[src/rtl/instr_fetch_stage.sv]
// ---------------------------------------------------------------------------
// instr_fetch_stage
// Instruction-load and fetch front end feeding the decode stage through an
// IF/ID register. While LoadInstructions is high one 32-bit word per clock is
// streamed into the on-chip instruction memory. Once loading ends, fetch runs
// sequentially from byte address 0, honouring stall and branch redirects.
// Memory contents and load_count are kept across Reset, so a program loaded
// before a reset pulse runs again after it.
//
// Ports:
//   clk              rising-edge clock
//   Reset            asynchronous, active-low reset
//   LoadInstructions load mode, one word written per edge while high
//   Instruction      word to load
//   stall            hold PC and IF/ID outputs
//   branch_taken     redirect fetch to branch_target
//   branch_target    redirect byte address, bits [1:0] forced to zero
//   if_instr         fetched instruction (NOP when if_valid=0)
//   if_pc            byte address of if_instr
//   if_pc_plus4      if_pc + 4, mod 2^32
//   if_valid         if_instr is a real fetched instruction
//   load_count       number of words loaded
//   overflow         a load word was dropped because memory was full
//   fetch_done       PC has run past the last loaded word
// ---------------------------------------------------------------------------
module instr_fetch_stage #(
    parameter int          DEPTH = 64,
    parameter int          AW    = 6,
    parameter logic [31:0] NOP   = 32'h0000_0000
) (
    input  logic          clk,
    input  logic          Reset,
    input  logic          LoadInstructions,
    input  logic [31:0]   Instruction,
    input  logic          stall,
    input  logic          branch_taken,
    input  logic [31:0]   branch_target,
    output logic [31:0]   if_instr,
    output logic [31:0]   if_pc,
    output logic [31:0]   if_pc_plus4,
    output logic          if_valid,
    output logic [AW:0]   load_count,
    output logic          overflow,
    output logic          fetch_done
);

    typedef enum logic [1:0] {
        ST_IDLE = 2'd0,
        ST_LOAD = 2'd1,
        ST_RUN  = 2'd2,
        ST_DONE = 2'd3
    } state_t;

    localparam logic [AW:0] DEPTH_C = (AW+1)'(DEPTH);

    state_t        state_r;
    logic [31:0]   pc_r;
    logic [31:0]   mem_r [DEPTH];

    logic [AW-1:0] fetch_idx_s;
    logic          in_range_s;
    logic          mem_full_s;
    logic          load_start_s;
    logic          wr_en_s;
    logic [AW-1:0] wr_idx_s;
    logic [31:0]   target_s;

    // Fetch range check, load write decode and branch target alignment
    always_comb begin
        fetch_idx_s  = pc_r[AW+1:2];
        // Whole 32-bit PC takes part so large addresses never alias into memory
        in_range_s   = ((pc_r >> 2) < {{(31-AW){1'b0}}, load_count});
        mem_full_s   = (load_count >= DEPTH_C);
        target_s     = branch_target & 32'hFFFF_FFFC;
        // A load burst entered from any other state restarts at word 0
        load_start_s = Reset && LoadInstructions && (state_r != ST_LOAD);
        wr_en_s      = 1'b0;
        wr_idx_s     = {AW{1'b0}};
        if (load_start_s) begin
            wr_en_s  = 1'b1;
            wr_idx_s = {AW{1'b0}};
        end else if (Reset && LoadInstructions && !mem_full_s) begin
            wr_en_s  = 1'b1;
            wr_idx_s = load_count[AW-1:0];
        end else begin
            wr_en_s  = 1'b0;
            wr_idx_s = {AW{1'b0}};
        end
    end

    // Instruction memory and word counter; deliberately untouched by Reset
    always_ff @(posedge clk) begin
        if (wr_en_s) begin
            mem_r[wr_idx_s] <= Instruction;
        end
        if (load_start_s) begin
            load_count <= {{AW{1'b0}}, 1'b1};
        end else if (wr_en_s) begin
            load_count <= load_count + {{AW{1'b0}}, 1'b1};
        end else begin
            load_count <= load_count;
        end
    end

    // Control FSM, PC and registered IF/ID outputs
    always_ff @(posedge clk or negedge Reset) begin
        if (!Reset) begin
            state_r     <= ST_IDLE;
            pc_r        <= 32'h0000_0000;
            if_instr    <= NOP;
            if_pc       <= 32'h0000_0000;
            if_pc_plus4 <= 32'h0000_0000;
            if_valid    <= 1'b0;
            overflow    <= 1'b0;
            fetch_done  <= 1'b0;
        end else if (LoadInstructions) begin
            // Loading always wins and aborts any fetch in progress
            state_r    <= ST_LOAD;
            pc_r       <= 32'h0000_0000;
            if_instr   <= NOP;
            if_valid   <= 1'b0;
            fetch_done <= 1'b0;
            if (state_r != ST_LOAD) begin
                overflow <= 1'b0;
            end else if (mem_full_s) begin
                overflow <= 1'b1;
            end else begin
                overflow <= overflow;
            end
        end else begin
            case (state_r)
                ST_LOAD: begin
                    state_r <= ST_IDLE;
                end
                ST_IDLE: begin
                    if (load_count != {(AW+1){1'b0}}) begin
                        state_r <= ST_RUN;
                    end else begin
                        state_r <= ST_IDLE;
                    end
                end
                ST_RUN: begin
                    if (branch_taken) begin
                        // One bubble; if_pc/if_pc_plus4 keep the last fetch
                        pc_r     <= target_s;
                        if_instr <= NOP;
                        if_valid <= 1'b0;
                    end else if (stall) begin
                        pc_r <= pc_r;
                    end else if (in_range_s) begin
                        if_instr    <= mem_r[fetch_idx_s];
                        if_pc       <= pc_r;
                        if_pc_plus4 <= pc_r + 32'd4;
                        if_valid    <= 1'b1;
                        pc_r        <= pc_r + 32'd4;
                    end else begin
                        if_instr   <= NOP;
                        if_valid   <= 1'b0;
                        fetch_done <= 1'b1;
                        state_r    <= ST_DONE;
                    end
                end
                ST_DONE: begin
                    // Stall has no effect here; only a redirect restarts fetch
                    if (branch_taken) begin
                        pc_r       <= target_s;
                        fetch_done <= 1'b0;
                        state_r    <= ST_RUN;
                    end else begin
                        state_r <= ST_DONE;
                    end
                end
                default: begin
                    state_r <= ST_IDLE;
                end
            endcase
        end
    end

endmodule

[config.mk]
export PLATFORM = asap7
export DESIGN_NAME = instr_fetch_stage
export DESIGN_NICKNAME = d
export VERILOG_FILES = /design/src/rtl/instr_fetch_stage.sv
export SDC_FILE = /design/constraint.sdc
export NUM_CORES = 2
export LEC_CHECK = 0
export BUFFER_PORTS_ARGS = -buffer_cell BUFx2_ASAP7_75t_R
export CORE_AREA = 1 1 56.7 56.9
export CORNER = BC
export DETAILED_ROUTE_END_ITERATION = 8
export DIE_AREA = 0 0 57.7 57.9
export PLACE_DENSITY = 0.65
export SLEW_MARGIN = 20
export SYNTH_ARGS = -nofsm -noshare
export SYNTH_HDL_FRONTEND = slang
export SYNTH_SLANG_ARGS = --single-unit
[constraint.sdc]
# times in ps, capacitances in fF
create_clock -name clk -period 270 [get_ports clk]
set_input_delay 67.5 -clock clk [delete_from_list [all_inputs] [get_ports clk]]
set_output_delay 67.5 -clock clk [all_outputs]
set_load 3 [all_outputs]
==> impl_metrics.toml <==
[outcome]
outcome = "complete, but fails checks"
violations = "setup timing"

[route]
m2Wirelength_um = 15300
drcViolationCount = 0
drt_iter0_drc = 2534
ant_nets = 0
wl_per_cell_um = 3.29
m3_length_um = 19500
highest_layer = "M7"
drt-total-wl_um = 40800
vias = 105000
drtPass1Iterations = 5
vias_per_cell = 8.50
wl_m4_um = 5200

[cts]
cts-root-buf = "BUFx16f"
cts_tree = "built"
clock_path_buffers = 3
insertion_delay_ps = 97
numCtsBuffers = 111
clk_pin_slew_ps = 20
htree_num_levels = 3
clock-sinks = 2182

[final_layout]
nNetsFinal = 11700
areaGrowthSynthToFinish_pct = 11.9
layout-drive-gt1-share_pct = 36.7
fillCellCount = 14900
fin_util_pct = 52.4
diodes = 0
stdcell_count = 12400

[timing]
period_minus_slack_ps = 330
finalMaxSlewViolations = 0
rsz0062_at_grt = "true"
fin_ws_ps = -59.7
setup_viol = 1474
worst_pin_slew_ps = 197
hold_slack_ps = 17.3
relSlewSlack_pct = 38.6
final-hold-violation-count = 0
fin_skew_ps = 16.6
max_freq_mhz = 3030
fin_crit_sh_pct = 122

[floorplan]
start_util_pct = 46.8
die_area_mm2 = 0.00334
core_mm2 = 0.00310
pin_count = 175
die_x_um = 57.7
die_height_um = 57.9
fp-row-count = 206

[worst_setup_path]
crit_arrival_ps = 404
critPathCaptureType = "register"
r2r_slack_ps = -60
start_kind = "register"
cp.required_ps = 344
worstReg2RegEnd = "if_instr[24]$_DFFE_PN0P_"
cp_max_fo = 10
worstRegToRegCells = 10
crit_type = "register to register"
r2r_start = "pc_r[2]$_DFFE_PN0P_"

[synth]
syn_area_mm2 = 0.00145
syn_avg_cell_area_um2 = 0.131
netlist-cell-type-count = 43
synth_seq_cells = 2182
synth_flop_cell = "DFFHQNx1"
synth_cells = 11100
ys_seq_area_share_pct = 44.6
yosys-top-cells-count = "DFFHQNx1 (2055), NAND2x1 (1572), AO21x1 (1566)"
synthMostInstantiatedCell = "DFFHQNx1"
ys_async_sr_fraction_pct = 5.82
yosys_warnings = 1
synth.top_cell.area_share_pct = 41.3
synth.largest_area_cell = "DFFHQNx1"
synthTopCellsByArea = "DFFHQNx1 (41%), NAND2x1 (9.5%), AO21x1 (9.4%)"

[place]
hpwl_um = 28900
dpl.cell_count = 12000
globalplace.congestion = 0.613
io_buffers = 168

[global_routing]
grt_pass1_wl_um = 57500
grtUsageTotal_pct = 14.1
grt_pass1_vias = 89000
grt-ovfl-total = 0
grt_max_degree = 128

[pwr]
peakVddDrop_uv = 10200
p_leak_nw = 1220
total_power_w = 0.0314
cellPowerDensity_mw_per_mm2 = 19300

[min_path]
hp-class = "input pin to async pin"

[flow_run]
cap_violations = 0
## sequential cells by signal (all words and copies together) (netlist names)
signal / cells
overflow: 1
state_r: 2
if_pc: 30
if_instr: 32
mem_r: 2048
fetch_done: 1
if_valid: 1
if_pc_plus4: 30
pc_r: 30
load_count: 7
## placed cells by master, fill, tap and decap left out, types with 282 or more instances in the layout
cell type	synthesis	layout
AND2x2	555	545
AO21x1	1566	1561
BUFx2	911	282
BUFx3	137	540
BUFx6f	40	534
DFFHQNx1	2055	2055
INVx1	555	552
NAND2x1	1572	1443
NOR2x1	976	972
OA211x2	555	555
OA21x2	1135	1135
## layer usage
| layer | GRT usage (%) | vias to the layer above |
|---|---|---|
| M1 | - | 38100 |
| M2 | 34.1 | 59500 |
| M4 | 3.91 | 535 |
| M3 | 28.6 | 7190 |
| M6 | 0 | 4 |
| M5 | 1.88 | 10 |
| M7 | 0.0411 | - |
## worst max-delay path, stage by stage (launching register included)
cell and delay, ps:
DFFASRHQNx1 43, BUFx10 24, BUFx12f 23, BUFx6f 19, AND2x2 15, AO21x1 16, AO22x1 20, OR4x1 42
AO33x2 42, OR3x1 25, OAI22x1 11
## metrics by stage
stage	setup slack (ps)	TNS [ps]	area [um^2]
6_report	-59.7	-14339	1620
3_3_place_gp	-63.0	-75223	1540
4_1_cts	-37.4	-3128	1620
2_1_floorplan	-4.04	-540	1470
3_5_place_dp	-63.5	-75819	1540
5_1_grt	-56.9	-15790	1620
## layout make-up
| type | count | area [um^2] | area share (%) |
|---|---|---|---|
| inverter | 561 | 25.0 | 1.54 |
| sequential | 2182 | 647 | 39.9 |
| tap | 620 | 18.1 | 1.11 |
| multi-input combinational | 7277 | 703 | 43.3 |
| tie | 131 | 5.73 | 0.353 |
| timing repair buffer | 1415 | 162 | 9.96 |
| clock buffer | 170 | 57.8 | 3.56 |
| clock inverter | 36 | 4.33 | 0.267 |
## cells by family (layout without fill, tap and decap cells)
family          Yosys count  count (layout)  synth area share, %
compound gates         3671            3671                 25.8
simple gates           3597            3598                 21.9
flops                  2182            2182                 44.6
buf+inv                1652            2182                 7.53
xor+xnor                  8               8               0.0885
other cells               2             131              0.00603
## power by group
group	switching, W	internal (W)
Combinational	0.00314	0.00334
Clock	0.00454	0.00648
Sequential	0.000598	0.0133
Total	0.00828	0.0231
## timing repair
| action | 4_1_cts | 5_1_grt |
|---|---|---|
| setup buffers | 24 | 11 |
| resized for setup | 129 | 64 |
| endpoints found under the hold margin | 244 | 3 |
| endpoints found under the setup margin | 1508 | 1488 |
| hold buffers | 87 | 1 |
| cloned | 10 | 3 |
| pin swaps | 16 | 22 |
## worst max-delay path by stage
stage                        start                  endpoint  slack (ps)  cells after the start
2_1_floorplan     LoadInstructions   mem_r[27][30]$_DFFE_PP_          -4                     11
3_5_place_dp                 Reset   mem_r[46][27]$_DFFE_PP_         -63                     11
6_report       pc_r[2]$_DFFE_PN0P_  if_instr[24]$_DFFE_PN0P_         -60                     10
3_3_place_gp      LoadInstructions   mem_r[46][30]$_DFFE_PP_         -63                     11
4_1_cts        pc_r[2]$_DFFE_PN0P_  if_instr[24]$_DFFE_PN0P_         -37                     11
5_1_grt        pc_r[2]$_DFFE_PN0P_  if_instr[16]$_DFFE_PN0P_         -57                     11
(Power assumes the default switching activity.)
